<file path="config.mk">
export PLATFORM = asap7
export DESIGN_NAME = pipe_ctrl_hazard
export DESIGN_NICKNAME = d
export VERILOG_FILES = /design/src/rtl/pipe_ctrl_hazard.sv
export SDC_FILE = /design/constraint.sdc
export NUM_CORES = 1
export LEC_CHECK = 0
export BUFFER_PORTS_ARGS = -buffer_cell BUFx2_ASAP7_75t_R
export CAP_MARGIN = 10
export CORE_MARGIN = 2
export CORE_UTILIZATION = 48
export CORNER = BC
export DETAILED_ROUTE_END_ITERATION = 7
export PLACE_DENSITY = 0.75
export SLEW_MARGIN = 20
export SYNTH_ARGS = -nofsm -noshare
export SYNTH_HDL_FRONTEND = slang
export SYNTH_SLANG_ARGS = --single-unit
</file>
<file path="constraint.sdc">
# times in ps, capacitances in fF
create_clock -name clk -period 250 [get_ports clk]
set_input_delay 37.5 -clock clk [delete_from_list [all_inputs] [get_ports clk]]
set_output_delay 37.5 -clock clk [all_outputs]
set_load 5 [all_outputs]
</file>
<file path="src/rtl/pipe_ctrl_hazard.sv">
// Decode-stage control unit for a 5-stage MIPS pipeline.
// Decodes opcode/funct into the ID/EX control bundle, tracks recent writers,
// inserts a one-cycle bubble on load-use hazards, selects the JR forwarding
// source by pipeline age and counts stall cycles.
// Handshake: there is no ready/valid pair here; stall=1 tells the front end to
// hold PC and IF/ID, so the same instruction is presented again next cycle,
// while ID/EX receives a bubble (ex_valid=0, all controls 0).
module pipe_ctrl_hazard #(
  parameter int FWD_DEPTH = 2,
  parameter int ALUOP_W   = 4,
  parameter int CNT_W     = 16
) (
  input  logic               clk,
  input  logic               rst_n,
  input  logic               id_valid,
  input  logic [5:0]         opcode,
  input  logic [5:0]         funct,
  input  logic [4:0]         rs,
  input  logic [4:0]         rt,
  input  logic [4:0]         rd,
  input  logic               flush,
  output logic               stall,
  output logic               ex_valid,
  output logic               ex_reg_write,
  output logic               ex_mem_to_reg,
  output logic               ex_mem_read,
  output logic               ex_mem_write,
  output logic               ex_branch,
  output logic               ex_reg_dst,
  output logic               ex_alu_src,
  output logic [ALUOP_W-1:0] ex_alu_op,
  output logic [1:0]         ex_jump,
  output logic [2:0]         ex_jr_fwd_sel,
  output logic [4:0]         ex_dest,
  output logic               ex_illegal,
  output logic [CNT_W-1:0]   stall_count
);

  // Decoded bundle for the instruction currently in ID
  logic               d_reg_write, d_mem_to_reg, d_mem_read, d_mem_write;
  logic               d_branch, d_reg_dst, d_alu_src, d_illegal;
  logic               d_use_rs, d_use_rt;
  logic [ALUOP_W-1:0] d_alu_op;
  logic [1:0]         d_jump;
  logic [4:0]         d_dest;
  logic [2:0]         jr_sel;
  logic               issue;

  // Writer history: index 1 is the instruction now in EX, index k is k stages older
  logic       h_valid [1:FWD_DEPTH];
  logic [4:0] h_addr  [1:FWD_DEPTH];
  logic       h_load  [1:FWD_DEPTH];

  // Combinational decode of opcode/funct; every bit defaults to 0
  always_comb begin
    d_reg_write  = 1'b0;
    d_mem_to_reg = 1'b0;
    d_mem_read   = 1'b0;
    d_mem_write  = 1'b0;
    d_branch     = 1'b0;
    d_reg_dst    = 1'b0;
    d_alu_src    = 1'b0;
    d_illegal    = 1'b0;
    d_use_rs     = 1'b0;
    d_use_rt     = 1'b0;
    d_alu_op     = '0;
    d_jump       = 2'b00;
    d_dest       = 5'd0;
    case (opcode)
      6'h00: begin
        // R-type: ALU ops write rd and read rs/rt; shifts do not read rs
        d_reg_write = 1'b1;
        d_dest      = rd;
        d_use_rs    = 1'b1;
        d_use_rt    = 1'b1;
        case (funct)
          6'h20: d_alu_op = ALUOP_W'(4'h1);
          6'h21: d_alu_op = ALUOP_W'(4'hA);
          6'h22: d_alu_op = ALUOP_W'(4'h2);
          6'h23: d_alu_op = ALUOP_W'(4'hB);
          6'h24: d_alu_op = ALUOP_W'(4'h3);
          6'h25: d_alu_op = ALUOP_W'(4'h4);
          6'h27: d_alu_op = ALUOP_W'(4'h5);
          6'h2A: d_alu_op = ALUOP_W'(4'h6);
          6'h00: begin d_alu_op = ALUOP_W'(4'h7); d_use_rs = 1'b0; end
          6'h02: begin d_alu_op = ALUOP_W'(4'h8); d_use_rs = 1'b0; end
          6'h03: begin d_alu_op = ALUOP_W'(4'h9); d_use_rs = 1'b0; end
          6'h08: begin
            // JR reads only rs and writes nothing
            d_jump      = 2'b10;
            d_reg_write = 1'b0;
            d_dest      = 5'd0;
            d_use_rt    = 1'b0;
          end
          default: begin
            d_illegal   = 1'b1;
            d_reg_write = 1'b0;
            d_dest      = 5'd0;
            d_use_rs    = 1'b0;
            d_use_rt    = 1'b0;
          end
        endcase
      end
      6'h0C, 6'h08, 6'h0D, 6'h0A, 6'h09, 6'h0F: begin
        // I-type ALU: immediate operand, writes rt; lui has no register source
        d_alu_src   = 1'b1;
        d_reg_write = 1'b1;
        d_reg_dst   = 1'b1;
        d_dest      = rt;
        d_use_rs    = (opcode != 6'h0F);
        case (opcode)
          6'h0C:   d_alu_op = ALUOP_W'(4'h3);
          6'h08:   d_alu_op = ALUOP_W'(4'h1);
          6'h0D:   d_alu_op = ALUOP_W'(4'h4);
          6'h0A:   d_alu_op = ALUOP_W'(4'h6);
          6'h09:   d_alu_op = ALUOP_W'(4'hA);
          default: d_alu_op = ALUOP_W'(4'hF);
        endcase
      end
      6'h04: begin d_branch = 1'b1; d_alu_op = ALUOP_W'(4'h2); d_use_rs = 1'b1; d_use_rt = 1'b1; end
      6'h05: begin d_branch = 1'b1; d_alu_op = ALUOP_W'(4'hE); d_use_rs = 1'b1; d_use_rt = 1'b1; end
      6'h07: begin d_branch = 1'b1; d_alu_op = ALUOP_W'(4'hC); d_use_rs = 1'b1; end
      6'h01: begin d_branch = 1'b1; d_alu_op = ALUOP_W'(4'hD); d_use_rs = 1'b1; end
      6'h23: begin
        d_alu_op     = ALUOP_W'(4'h1);
        d_alu_src    = 1'b1;
        d_reg_write  = 1'b1;
        d_reg_dst    = 1'b1;
        d_mem_read   = 1'b1;
        d_mem_to_reg = 1'b1;
        d_dest       = rt;
        d_use_rs     = 1'b1;
      end
      6'h2B: begin
        d_alu_op    = ALUOP_W'(4'h1);
        d_alu_src   = 1'b1;
        d_mem_write = 1'b1;
        d_use_rs    = 1'b1;
        d_use_rt    = 1'b1;
      end
      6'h02: d_jump = 2'b01;
      6'h03: begin d_jump = 2'b11; d_reg_write = 1'b1; d_dest = 5'd31; end
      default: d_illegal = 1'b1;
    endcase
  end

  // Load-use hazard against the load now in EX; flush and reset suppress it
  always_comb begin
    stall = rst_n && id_valid && !flush && h_valid[1] && h_load[1] &&
            ((d_use_rs && (h_addr[1] == rs)) || (d_use_rt && (h_addr[1] == rt)));
    issue = id_valid && !flush && !stall;
  end

  // JR forwarding source: youngest valid history entry writing rs
  always_comb begin
    jr_sel = 3'd0;
    for (int k = FWD_DEPTH; k >= 1; k--) begin
      if (h_valid[k] && (h_addr[k] == rs)) jr_sel = 3'(k);
    end
    if (d_jump != 2'b10) jr_sel = 3'd0;
  end

  // ID/EX register, writer history shift and saturating stall counter
  always_ff @(posedge clk) begin
    if (!rst_n) begin
      ex_valid      <= 1'b0;
      ex_reg_write  <= 1'b0;
      ex_mem_to_reg <= 1'b0;
      ex_mem_read   <= 1'b0;
      ex_mem_write  <= 1'b0;
      ex_branch     <= 1'b0;
      ex_reg_dst    <= 1'b0;
      ex_alu_src    <= 1'b0;
      ex_alu_op     <= '0;
      ex_jump       <= 2'b00;
      ex_jr_fwd_sel <= 3'd0;
      ex_dest       <= 5'd0;
      ex_illegal    <= 1'b0;
      stall_count   <= '0;
      for (int k = 1; k <= FWD_DEPTH; k++) begin
        h_valid[k] <= 1'b0;
        h_addr[k]  <= 5'd0;
        h_load[k]  <= 1'b0;
      end
    end else begin
      ex_valid      <= issue;
      ex_reg_write  <= issue && d_reg_write;
      ex_mem_to_reg <= issue && d_mem_to_reg;
      ex_mem_read   <= issue && d_mem_read;
      ex_mem_write  <= issue && d_mem_write;
      ex_branch     <= issue && d_branch;
      ex_reg_dst    <= issue && d_reg_dst;
      ex_alu_src    <= issue && d_alu_src;
      ex_alu_op     <= issue ? d_alu_op : '0;
      ex_jump       <= issue ? d_jump : 2'b00;
      ex_jr_fwd_sel <= issue ? jr_sel : 3'd0;
      ex_dest       <= issue ? d_dest : 5'd0;
      ex_illegal    <= issue && d_illegal;
      // Writes to $0 are never tracked, so they can neither stall nor forward
      h_valid[1] <= issue && d_reg_write && (d_dest != 5'd0);
      h_addr[1]  <= d_dest;
      h_load[1]  <= issue && d_mem_read;
      for (int k = 2; k <= FWD_DEPTH; k++) begin
        h_valid[k] <= h_valid[k-1];
        h_addr[k]  <= h_addr[k-1];
        h_load[k]  <= h_load[k-1];
      end
      if (stall && (stall_count != {CNT_W{1'b1}})) stall_count <= stall_count + 1'b1;
    end
  end

endmodule

</file>
# Yosys cells after proc, flatten, opt, wreduce, memory -nomap -nowiden
# Memory sizes are Yosys's and may differ from the RTL's.
# Cells that the tools add are included.
[totals]
word_cells = 127
out_inout_bits = 40
regBits = 37
n_memories = 3
mem_bits_rw = 14
[classes]
eq_ne = 31
mux = 29
reduce_logical = 41
addsub = 1
bitwise_logic = 8
[memory_table]
columns = ["name", "depth", "width", "read_ports", "rd_clocked_by_memory_dff", "wr", "line_no", "text"]
rows = [
  ["h_addr", 2, 5, 2, 0, 2, "51", "logic [4:0] h_addr [1:FWD_DEPTH];"],
  ["h_load", 2, 1, 1, 0, 2, "52", "logic h_load [1:FWD_DEPTH];"],
  ["h_valid", 2, 1, 2, 0, 2, "50", "logic h_valid [1:FWD_DEPTH];"],
]
[ops]
columns = ["operator", "count"]
rows = [
  ["$eq 6x6->1 const B", 10],
  ["$pmux 4 s11", 1],
  ["$eq 6x4->1 const B", 7],
  ["$pmux 4 s7", 1],
  ["$eq 6x2->1 const B", 4],
  ["$logic_and 1x1->1", 20],
  ["$pmux 4 s5", 1],
  ["$eq 6x3->1 const B", 3],
  ["$add 16x1->16 const B", 1],
  ["$ne 16x16->1 const B", 1],
  ["$reduce_or 8->1", 2],
  ["$eq 5x5->1", 3],
  ["$mux 1", 15],
  ["$mux 5", 3],
  ["$pmux 5 s3", 1],
  ["$reduce_or 14->1", 1],
  ["$logic_not 6->1", 2],
  ["$reduce_or 12->1", 1],
  ["$reduce_or 6->1", 2],
  ["$reduce_or 11->1", 1],
  ["$reduce_or 9->1", 1],
  ["$reduce_or 4->1", 2],
  ["$reduce_or 7->1", 1],
  ["$eq 6x1->1 const B", 1],
  ["14 further kinds", 25],
]

# Logic depth before layout (Yosys ltp)
# Gate-level depths: netlist of run 1.
[depth]
depth_word = 12
ltp_mapped = 10

# Worst setup path after synthesis of run 1
# OpenSTA, ideal clock, no wires.
[synth_timing]
path_type = "in2reg"
start = "input opcode[2]"
end = "register stall_count[15]"
arrival_time_ps = 230.3
path_stages = 10
path_buffers = 3
setup_slack_ps = 4.6
setup_time_ps = 15.1
required_time_ps = 234.9
cell_sequence = "BUFx2 OR4x1 OR4x1 INVx2 AND3x1 AO221x1 BUFx6f BUFx3 AND3x1 OA21x2"
[synth_between]
elab_chain_cells = 7
[synth_lines]
columns = ["item", "line_no", "text"]
rows = [
  ["from (decl)", "16", "input logic [5:0] opcode,"],
  ["$eq 6x4->1 (tied with other cells)", "69", "case (opcode)"],
  ["$reduce_or 6->1 or $reduce_or 3->1 (tied branches)", "--", ""],
  ["$pmux 1 s3 or $pmux 1 s2 (tied branches)", "69", ""],
  ["$logic_and 1x1->1", "150", "((d_use_rs && (h_addr[1] == rs)) || (d_use_rt && (h_addr[1] == rt)));"],
  ["$logic_or 1x1->1 (*)", "150", ""],
  ["$logic_and 1x1->1 (*)", "149", "stall = rst_n && id_valid && !flush && h_valid[1] && h_load[1] &&"],
  ["$logic_and 1x1->1 (*)", "208", "if (stall && (stall_count != {CNT_W{1'b1}})) stall_count <= stall_count + 1'b1;"],
  ["to (signal assigned)", "208", ""],
  ["to (decl)", "36", "output logic [CNT_W-1:0] stall_count"],
]
# Every way passes the cells marked *; elsewhere a longest branch is shown, timed or not.
# A chain may end at the register's enable or synchronous reset.

==> impl_metrics.csv, run 1 <==
group,metric,value,unit
outcome,run_status,"finished, violations left",
outcome,failed_checks,"setup timing",
detailed_routing,detail_route.drc_violations,0,
worst_setup_path,setup.worst_path.start_class,"register",
timing,fmax,3.86,GHz
die,die_height,13.4,µm
grt,global_route_wire_length_before_repair,1510,µm
die,placeableCoreArea,85.8,µm²
power,powerDensity,10800,nW/µm²
detailed_routing,final_antenna_net_count,0,
job,drv_cap,0,
yosys,syn_area,42.5,µm²
timing,timing.final.ws_setup,-9.07,ps
timing,grt_setup_unrepaired,"yes",
finish,area.growth.synth_to_final,24.3,%
worst_setup_path,critical_path.max_fanout,3,
clock_tree,htreeDepth,2,
clock_tree,clock_sinks,50,
detailed_routing,wirelength,924,µm
yosys,synth-adder-area-share,0.308,%
yosys,combinational_family_with_the_most_area_after_synthesis,"simple AND/OR/NAND/NOR gates",
die,die_area,180,µm²
grt,first_global_vias,3298,
place,placedCellCount,517,
grt,grt_overflow_total,0,
worst_setup_path,end_kind,"output port",
yosys,netlist_instances,356,
clock_tree,clk-insertion-delay-late,42,ps
finish,layout.nets,488,
finish,final_common_cell,"BUFx2",
detailed_routing,avgViaCountPerCell,6.40,
yosys,synth_seq_cells,50,
yosys,yosysTopAreaCellShare,34.3,%
yosys,syn_area_per_cell,0.120,µm²
finish,most-common-layout-cells,"BUFx2, INVx1, DFFHQNx1",
finish,non_filler_cells_in_the_finished_layout,526,
worst_setup_path,critical_path_arrival,222,ps
grt,maximum_number_of_pins_on_one_net_before_global_route_repair,24,
yosys,synth.distinct_cells,31,
yosys,postSynth.asyncResetShare,0,%
timing,finalSetupViolCount,1,
place,place.detailed.hpwl,782,µm
timing,relSlewSlack,72.9,%
clock_tree,cts_inserted_buffers,5,
timing,finalCriticalPeriod,259,ps
clock_tree,cts-root-to-sink-buffers,2,
timing,timing.setup.tns,-9.07,ps
yosys,seq_area_frac_synth,34.3,%
clock_tree,cts-root-buf,"BUFx2",
detailed_routing,drt_first_iter_violations,133,
yosys,synthDominantAreaCellType,"DFFHQNx1",
finish,share_of_post_route_cells_with_drive_strength_above_1,43.4,%
timing,final.setup_skew,3.82,ps
die,starting_density_of_the_core,49.6,%
worst_setup_path,crit_path_top_delay_cell,"DFFHQNx1",
timing,count_of_pins_over_their_slew_limit,0,
yosys,synthFlopType,"DFFHQNx1",
die,io_pins,71,
worst_setup_path,worstPathRequired,213,ps
power,worst_ir_drop_vdd,3.98,mV
die,fp.dieW,13.4,µm
place,placement.io_buffers,69,
detailed_routing,drt_pass1_iterations,4,
detailed_routing,avgRoutedWirePerCell,1.76,µm
timing,timing.final.crit_share,104,%
yosys,synth-warning-count,1,
clock_tree,tritoncts,"built",
worst_setup_path,timing.critical_path.slowest_cell_delay,47,ps
timing,timing_hold_violations_final,0,
timing,worst_slew_pin_slew,86.9,ps
clock_tree,path_clk_slew,32,ps
place,gpl.final_weighted_congestion,0.592,
min_path,timing.hold.worst_path_depth,3,
yosys,synth_area_leaders,"DFFHQNx1, XOR2x2, AND2x2, INVx1, AO21x1",
yosys,syn-num-nets,387,
yosys,synth_compound_area_share,18.2,%
clock_tree,cts_hold_buf,0,
worst_setup_path,worstPathCellList,"XOR2x2, AND3x2, AND2x2, OA211x2, AO221x2, AND2x4, BUFx6f",
worst_setup_path,timing.setup.critical_path_class,"reg2out",
die,num_rows,34,
yosys,simple_gate_portion_of_the_synthesized_area,29.5,%
grt,grt_usage,6.28,%
power,pleak,35.6,nW
worst_setup_path,r2r.worst_path.cells,9,
yosys,yosys.area_share.xor_xnor,6.79,%
finish,antennaDiodeCount,0,
min_path,holdCritPathClass,"in2reg",
detailed_routing,dr_total_vias,3368,
[through the flow]
step                instance area [µm²]  setup slack, ps  power (mW)  hold WS, ps  utilization [%]
floorplan                          42.5             4.58       0.391         37.0                -
global placement                   51.8            -3.48       0.422         42.4             60.5
detailed placement                 51.8            -4.72       0.423         42.6             60.5
CTS                                52.9            -9.93       0.575         18.9             61.7
global route                       52.9            -17.7       0.589         18.7             61.7
finish                             52.9            -9.07       0.574         19.9             61.7
[critical path: cells and delay by family, from the launching register on]
| family | cells | cell delay (ps) |
|---|---|---|
| AND/OR/NAND/NOR | 3 | 45 |
| flip-flops | 1 | 47 |
| buffers and inverters | 1 | 14 |
| AO/OA/AOI/OAI | 2 | 52 |
| XOR/XNOR | 1 | 22 |
[power by group]
group	total [mW]	internal (mW)	switching [mW]
sequential	0.304	0.303	0.00112
combinational	0.107	0.0555	0.0516
clock	0.162	0.0692	0.0932
[layer usage]
metal | routed length [µm] | GRT usage, %
M7 | 0 | 0
M6 | 0 | 0
M5 | 56 | 2.60
M4 | 49 | 1.54
M3 | 477 | 13.6
M2 | 340 | 12.5
[logic make-up (layout without fill, tap and decap cells)]
group | after synthesis | after routing
AO/OA/AOI/OAI | 70 | 70
XOR/XNOR | 18 | 18
adder cells (fa/ha/maj) | 1 | 1
buffers and inverters | 83 | 185
flip-flops | 50 | 50
other | 1 | 1
AND/OR/NAND/NOR | 133 | 133
[timing repair]
| item | in CTS | in global routing |
|---|---|---|
| gates cloned | 0 | 0 |
| gates resized for setup | 6 | 0 |
| setup buffers | 1 | 0 |
| pin swaps | 1 | 1 |
| setup endpoints to repair | 1 | 5 |
[path summary, 6_finish.rpt]
path	start	to	slack (ps)
hold reg to reg	h_valid[2]$_DFF_P_	ex_jr_fwd_sel[1]$_SDFF_PP0_	41
setup reg to reg	h_addr[1][2]$_SDFF_PN0_	h_load[1]$_DFF_P_	7
setup / recovery	h_addr[1][2]$_SDFF_PN0_	stall	-9
hold / removal	opcode[3]	ex_mem_write$_SDFF_PN0_	20
[cell usage after synthesis (2+ instances only)]
library cell / instances
OA21x2: 10
OR4x1: 9
OA211x2: 6
INVx1: 57
AO221x1: 7
BUFx2: 17
AO21x1: 25
NOR2x1: 13
NAND3x1: 3
AO32x1: 5
BUFx6f: 3
AO22x1: 2
NAND2x1: 10
INVx2: 2
AND2x2: 31
OR5x1: 2
AOI21x1: 7
DFFHQNx1: 50
XOR2x2: 17
AND5x1: 9
BUFx3: 4
OR3x1: 13
AND3x1: 24
AOI211x1: 3
AND4x1: 16
OAI21x1: 4
OR2x2: 3
[layout make-up]
class                      instances  area [µm²]
tie                                1      0.0437
tap                               68        1.98
sequential                        50        14.6
inverter                          59        2.61
multi-input combinational        222        23.4
timing repair buffer             118        9.51
clock buffer                       8       0.787
fill                             488        32.9
[state kept, by name, summed over array words and instances (netlist names), 2 cells and up]
register and count:
ex_alu_op 4, stall_count 16, h_valid 2, ex_jr_fwd_sel 2, h_addr 10, ex_dest 5, ex_jump 2
Note: power is estimated with default switching activity, not from simulation.
==> inputs of run 2 (changes only) <==
Settings changed: CORE_UTILIZATION 48 to 45, PLACE_DENSITY 0.75 to 0.72.
==> run 2 against run 1 <==
Net effect:
- the run still ends with setup timing unresolved
- sequential power about the same
- non-clock buffer count unchanged
- final cell count increased by 0.38%
==> impl_metrics.csv, run 2 (same netlist as run 1, synthesis figures left out) <==
group,metric,value,unit
power,design_power_total,0.631,mW
finish,area.growth.synth_to_final,25.4,%
timing,timing_hold_violations_final,0,
die,placeableCoreArea,91.3,µm²
clock_tree,path_clk_slew,35,ps
clock_tree,cts_hold_buf,0,
worst_setup_path,crit_buf_inv,1,
power,powerDensity,11800,nW/µm²
grt,maximum_number_of_pins_on_one_net_before_global_route_repair,27,
job,drv_cap,0,
detailed_routing,wirelength,932,µm
worst_setup_path,worstPathCellList,"XOR2x2, AND3x2, AND2x2, OA211x2, AO221x1, AND2x2, BUFx6f",
detailed_routing,dr_total_vias,3428,
timing,worst_slew_pin_slew,64.8,ps
grt,grt_overflow_total,0,
worst_setup_path,crit_path_top_delay_cell,"DFFHQNx1",
clock_tree,htreeDepth,2,
timing,finalCriticalPeriod,263,ps
place,gpl.final_weighted_congestion,0.555,
clock_tree,cts_inserted_buffers,5,
finish,layout.nets,488,
worst_setup_path,cpMostUsedCell,"AND2x2",
place,place.detailed.hpwl,761,µm
finish,max_flop_register,"stall_count",
worst_setup_path,timing.critical_path.slowest_cell_delay,45,ps
min_path,holdCritPathClass,"in2reg",
finish,most-common-layout-cells,"BUFx2, INVx1, DFFHQNx1",
detailed_routing,m4WireLength,69,µm
finish,reg_top3,"stall_count x16, h_addr x10, ex_dest x5",
detailed_routing,m3_wire_len,456,µm
timing,timing.final.crit_share,105,%
clock_tree,cts-root-buf,"BUFx2",
worst_setup_path,critical_path_arrival,225,ps
timing,timing.final.ws_setup,-12.6,ps
finish,share_of_post_route_cells_with_drive_strength_above_1,43.2,%
clock_tree,tritoncts,"built",
detailed_routing,m2_length,346,µm
outcome,failed_checks,"setup timing",
finish,flip_flop_count_of_the_largest_register_all_copies_and_words_added,16,
timing,final.setup_skew,5.13,ps
die,io_pins,71,
timing,grt_setup_unrepaired,"yes",
outcome,run_status,"finished, violations left",
worst_setup_path,critical_path.max_fanout,3,
timing,relSlewSlack,79.8,%
timing,fmax,3.81,GHz
clock_tree,clk-insertion-delay-late,45,ps
grt,grt_usage,5.85,%
die,starting_density_of_the_core,46.6,%
grt,first_global_vias,3203,
finish,final_common_cell,"BUFx2",
grt,global_route_wire_length_before_repair,1500,µm
die,fp.dieW,13.7,µm
worst_setup_path,setup.worst_path.start_class,"register",
detailed_routing,drt_first_iter_violations,81,
clock_tree,cts-root-to-sink-buffers,2,
die,die_height,13.7,µm
timing,finalSetupViolCount,1,
power,worst_ir_drop_vdd,3.64,mV
detailed_routing,avgViaCountPerCell,6.49,
detailed_routing,final_antenna_net_count,0,
clock_tree,clock_sinks,50,
detailed_routing,drt_pass1_iterations,4,
worst_setup_path,end_kind,"output port",
power,pleak,36.2,nW
worst_setup_path,timing.setup.critical_path_class,"reg2out",
finish,antennaDiodeCount,0,
timing,count_of_pins_over_their_slew_limit,0,
worst_setup_path,worst_path_dominant_cell_family,"simple AND/OR/NAND/NOR gates",
detailed_routing,avgRoutedWirePerCell,1.77,µm
place,placement.io_buffers,69,
die,die_area,188,µm²
timing,hold_slack,18.7,ps
detailed_routing,detail_route.drc_violations,0,
die,num_rows,35,
worst_setup_path,worstPathRequired,213,ps
==> run 2: final cells by class <==
type	instances	area, µm²
inverter	59	2.61
clock buffer	7	1.04
clock inverter	1	0.102
tap	70	2.04
fill	526	38.0
sequential	50	14.6
multi-input combinational	222	23.3
tie	1	0.0437
timing repair buffer	118	9.62
==> run 2: where the power goes <==
part           internal (mW)  switching (mW)
registers              0.303         0.00107
clock network          0.112           0.106
logic                 0.0559          0.0517
total                  0.472           0.159
==> run 2: metrics by stage <==
| step | cells | instance area (µm²) | worst slack [ps] | utilization, % | TNS, ps |
|---|---|---|---|---|---|
| 2_1_floorplan | 356 | 42.5 | 4.58 | - | 0 |
| 3_5_place_dp | 517 | 51.8 | -0.185 | 56.8 | -0.185 |
| 3_3_place_gp | 517 | 51.8 | 1.37 | 56.8 | 0 |
| 4_1_cts | 526 | 53.2 | -13.0 | 58.2 | -13.0 |
| 5_1_grt | 528 | 53.3 | -20.2 | 58.4 | -20.2 |
| 6_report | 528 | 53.3 | -12.6 | 58.4 | -12.6 |
==> run 2: path summary, 6_finish.rpt <==
check / start / endpoint / slack [ps] / cells past startpoint
worst max register to register: stall_count[3]$_SDFFE_PN0P_ / stall_count[4]$_SDFFE_PN0P_ / 9 / 7
worst min-delay path: opcode[3] / ex_mem_write$_SDFF_PN0_ / 19 / 3
worst max-delay path: h_addr[1][1]$_SDFF_PN0_ / stall / -13 / 7
worst min register to register: h_valid[2]$_DFF_P_ / ex_jr_fwd_sel[1]$_SDFF_PP0_ / 42 / 2
==> run 2: worst min-delay path, cell delays in order <==
cell and delay (ps):
BUFx2 14, BUFx6f 14, AND4x1 11
==> run 2: routing by layer <==
layer / global-route usage [%] / share of wire, % / up-vias
M1: - / - / 1414
M2: 12.2 / 37 / 1759
M3: 12.0 / 49 / 199
M4: 1.50 / 7.4 / 56
M5: 2.66 / 6.2 / 0
M6: 0 / 0 / 0
M7: 0 / 0 / -
==> run 2: timing repair <==
| item | CTS | global route |
|---|---|---|
| pin swaps | 0 | 1 |
| setup buffers | 1 | 2 |
| gates resized for setup | 4 | 0 |
| endpoints found under the setup margin | 1 | 2 |
==> inputs of run 3 (changes only) <==
Settings changed: ABC_AREA set to 1, ABC_CLOCK_PERIOD_IN_PS set to 250, PLACE_DENSITY 0.72 to 0.71, REMOVE_ABC_BUFFERS set to 1.
==> run 3 against run 2 <==
Net effect:
- the flow now finishes without violations
- first-iteration DRC count down 57%
- sequential power about the same
- sequential share of layout area down 1.6 points
- highest routed layer unchanged
==> impl_metrics.csv, run 3 <==
group,metric,value,unit
die,die_area,201,µm²
job,drv_cap,0,
detailed_routing,wirelength,912,µm
die,io_pins,71,
yosys,yosysTopAreaCellShare,31.2,%
yosys,synthTopCellsByCount,"INVx1, NOR2x1, DFFHQNx1, NAND2x1, XOR2x2",
die,fp.dieW,14.2,µm
grt,global_route_wire_length_before_repair,1470,µm
detailed_routing,dr_total_vias,3257,
worst_setup_path,crit_path_top_delay_cell,"DFFHQNx1",
yosys,seq_area_frac_synth,31.2,%
finish,share_of_post_route_cells_with_drive_strength_above_1,33.7,%
finish,most-common-layout-cells,"BUFx2, INVx1, NOR2x1",
clock_tree,htreeDepth,2,
timing,timing.final.crit_share,98.2,%
clock_tree,cts_inserted_buffers,5,
worst_setup_path,end_kind,"output port",
die,placeableCoreArea,101,µm²
yosys,combinational_family_with_the_most_area_after_synthesis,"simple AND/OR/NAND/NOR gates",
place,placed_area,54.9,µm²
detailed_routing,detail_route.drc_violations,0,
clock_tree,clock_sinks,50,
yosys,synth-warning-count,1,
clock_tree,path_clk_slew,36,ps
yosys,synthFlopType,"DFFHQNx1",
yosys,syn_area,46.7,µm²
finish,flip_flop_count_of_the_largest_register_all_copies_and_words_added,16,
yosys,netlist_instances,392,
power,pleak,37.0,nW
detailed_routing,final_antenna_net_count,0,
yosys,synth_most_common_cell,"INVx1",
place,gpl.final_weighted_congestion,0.526,
grt,maximum_number_of_pins_on_one_net_before_global_route_repair,20,
finish,reg_top3,"stall_count x16, h_addr x10, ex_dest x5",
yosys,synth_area_leaders,"DFFHQNx1, NOR2x1, NAND2x1, XOR2x2, INVx1",
worst_setup_path,crit_buf_inv,2,
finish,final_area,56.7,µm²
worst_setup_path,critical_path_arrival,208,ps
finish,area.growth.synth_to_final,21.3,%
timing,grt_setup_unrepaired,"yes",
finish,antennaDiodeCount,0,
timing,finalCriticalPeriod,246,ps
worst_setup_path,worstPathRequired,213,ps
worst_setup_path,worst_path_dominant_cell_family,"flip-flops",
die,die_height,14.2,µm
timing,final.setup_skew,5.01,ps
yosys,synth_compound_area_share,15.4,%
detailed_routing,drt_pass1_iterations,2,
die,starting_density_of_the_core,46.3,%
finish,multiInputGateArea,27.4,µm²
yosys,synthDominantAreaCellType,"DFFHQNx1",
yosys,syn_area_per_cell,0.119,µm²
timing,relSlewSlack,80.6,%
worst_setup_path,worstPathCellList,"XOR2x2, AND4x1, NAND2x1, INVx1, OAI21x1, AOI21x1, BUFx3",
grt,first_global_vias,3176,
yosys,synth.distinct_cells,35,
place,place.detailed.hpwl,794,µm
clock_tree,clk-insertion-delay-late,43,ps
clock_tree,cts-root-to-sink-buffers,2,
clock_tree,cts-root-buf,"BUFx2",
yosys,simple_gate_portion_of_the_synthesized_area,35.8,%
yosys,synth-adder-area-share,0,%
worst_setup_path,critical_path.max_fanout,3,
power,design_power_total,0.639,mW
detailed_routing,drt_first_iter_violations,35,
finish,seqCellArea,14.6,µm²
timing,timing.final.ws_setup,4.40,ps
finish,layout.nets,516,
yosys,postSynth.asyncResetShare,0,%
finish,fillerInstances,574,
power,powerDensity,11300,nW/µm²
worst_setup_path,timing.critical_path.slowest_cell_delay,51,ps
place,placement.io_buffers,69,
clock_tree,tritoncts,"built",
worst_setup_path,setup.worst_path.start_class,"register",
detailed_routing,avgRoutedWirePerCell,1.63,µm
timing,finalSetupViolCount,0,
outcome,run_status,"finished, final reports clean",
finish,max_flop_register,"stall_count",
grt,grt_usage,5.53,%
timing,fmax,4.07,GHz
min_path,holdCritPathClass,"in2reg",
yosys,synth_seq_cells,50,
yosys,yosys.area_share.xor_xnor,7.55,%
worst_setup_path,timing.setup.critical_path_class,"reg2out",
timing,timing_hold_violations_final,0,
place,preCtsSetupSlack,2.93,ps
detailed_routing,avgViaCountPerCell,5.82,
timing,worst_slew_pin_slew,62.0,ps
timing,count_of_pins_over_their_slew_limit,0,
timing,timing.setup.tns,0,ps
die,num_rows,37,
finish,final_common_cell,"BUFx2",
power,worst_ir_drop_vdd,6.33,mV
grt,grt_overflow_total,0,
[run 3: changes by cell type after synthesis, moves of 8 or more]
cell,before,now
AO21x1,25,6
NOR2x1,13,71
AND2x2,31,7
AOI21x1,7,21
NAND2x1,10,45
OAI21x1,4,19
INVx1,57,72
AND3x1,24,11
BUFx2,17,5
AND5x1,9,1
AND4x1,16,3
OR3x1,13,0
[run 3: cell families after synthesis]
logic type,count (synthesis)
xor+xnor,22
buf+inv,89
other cells,1
compound gates,61
simple gates,169
flops,50
[run 3: final timing paths]
check / from / endpoint / slack (ps) / cells after the start
max: h_addr[1][0]$_SDFF_PN0_ / stall / 4 / 7
min: opcode[3] / ex_mem_write$_SDFF_PN0_ / 20 / 3
max reg2reg: stall_count[2]$_SDFFE_PN0P_ / stall_count[14]$_SDFFE_PN0P_ / 14 / 12
min reg2reg: h_valid[1]$_DFF_P_ / h_valid[2]$_DFF_P_ / 39 / 1
[run 3: power by group]
part           switching, mW  internal [mW]  total [mW]  leakage (nW)
Clock                  0.104          0.137       0.241          1.18
Combinational         0.0532         0.0399      0.0931          27.5
Sequential           0.00160          0.303       0.305          8.24
Total                  0.159          0.480       0.639          37.0
[run 3: worst min-delay path, delay by kind of cell]
kind,cells,cell delay (ps)
simple gates,2,22
buf+inv,1,16
[run 3: cell type report]
cell class | instances | area share [%]
inverters | 79 | 6.41
flip-flops and latches | 50 | 25.7
clock inverters | 1 | 0.129
well taps | 74 | 3.81
multi-input cells | 252 | 48.4
repair buffers | 96 | 13.3
tie cells | 1 | 0.0772
clock buffers | 7 | 2.19
[run 3: metrics by stage]
stage / hold slack [ps] / instances / utilization [%]
after global routing: 18.3 / 560 / 56.2
after CTS: 19.0 / 558 / 56.0
after floorplan: 36.6 / 382 / -
after global placement: 39.9 / 547 / 54.4
final: 19.8 / 560 / 56.2
after detailed placement: 40.1 / 547 / 54.4
[run 3: per-layer routing]
metal  up-vias  track usage [%]  wire, µm
M1        1390                -         -
M2        1684             12.1       355
M3         141             11.0       431
M4          42             1.85        74
M5           0             1.93        51
M6           0                0         0
M7           -                0         0
[run 3: repair_timing]
action,in CTS,in global routing
endpoints found under the setup margin,1,1
hold buffers,0,0
setup buffers,3,2
resized for setup,1,0
cloned,0,0
pin swaps,1,4
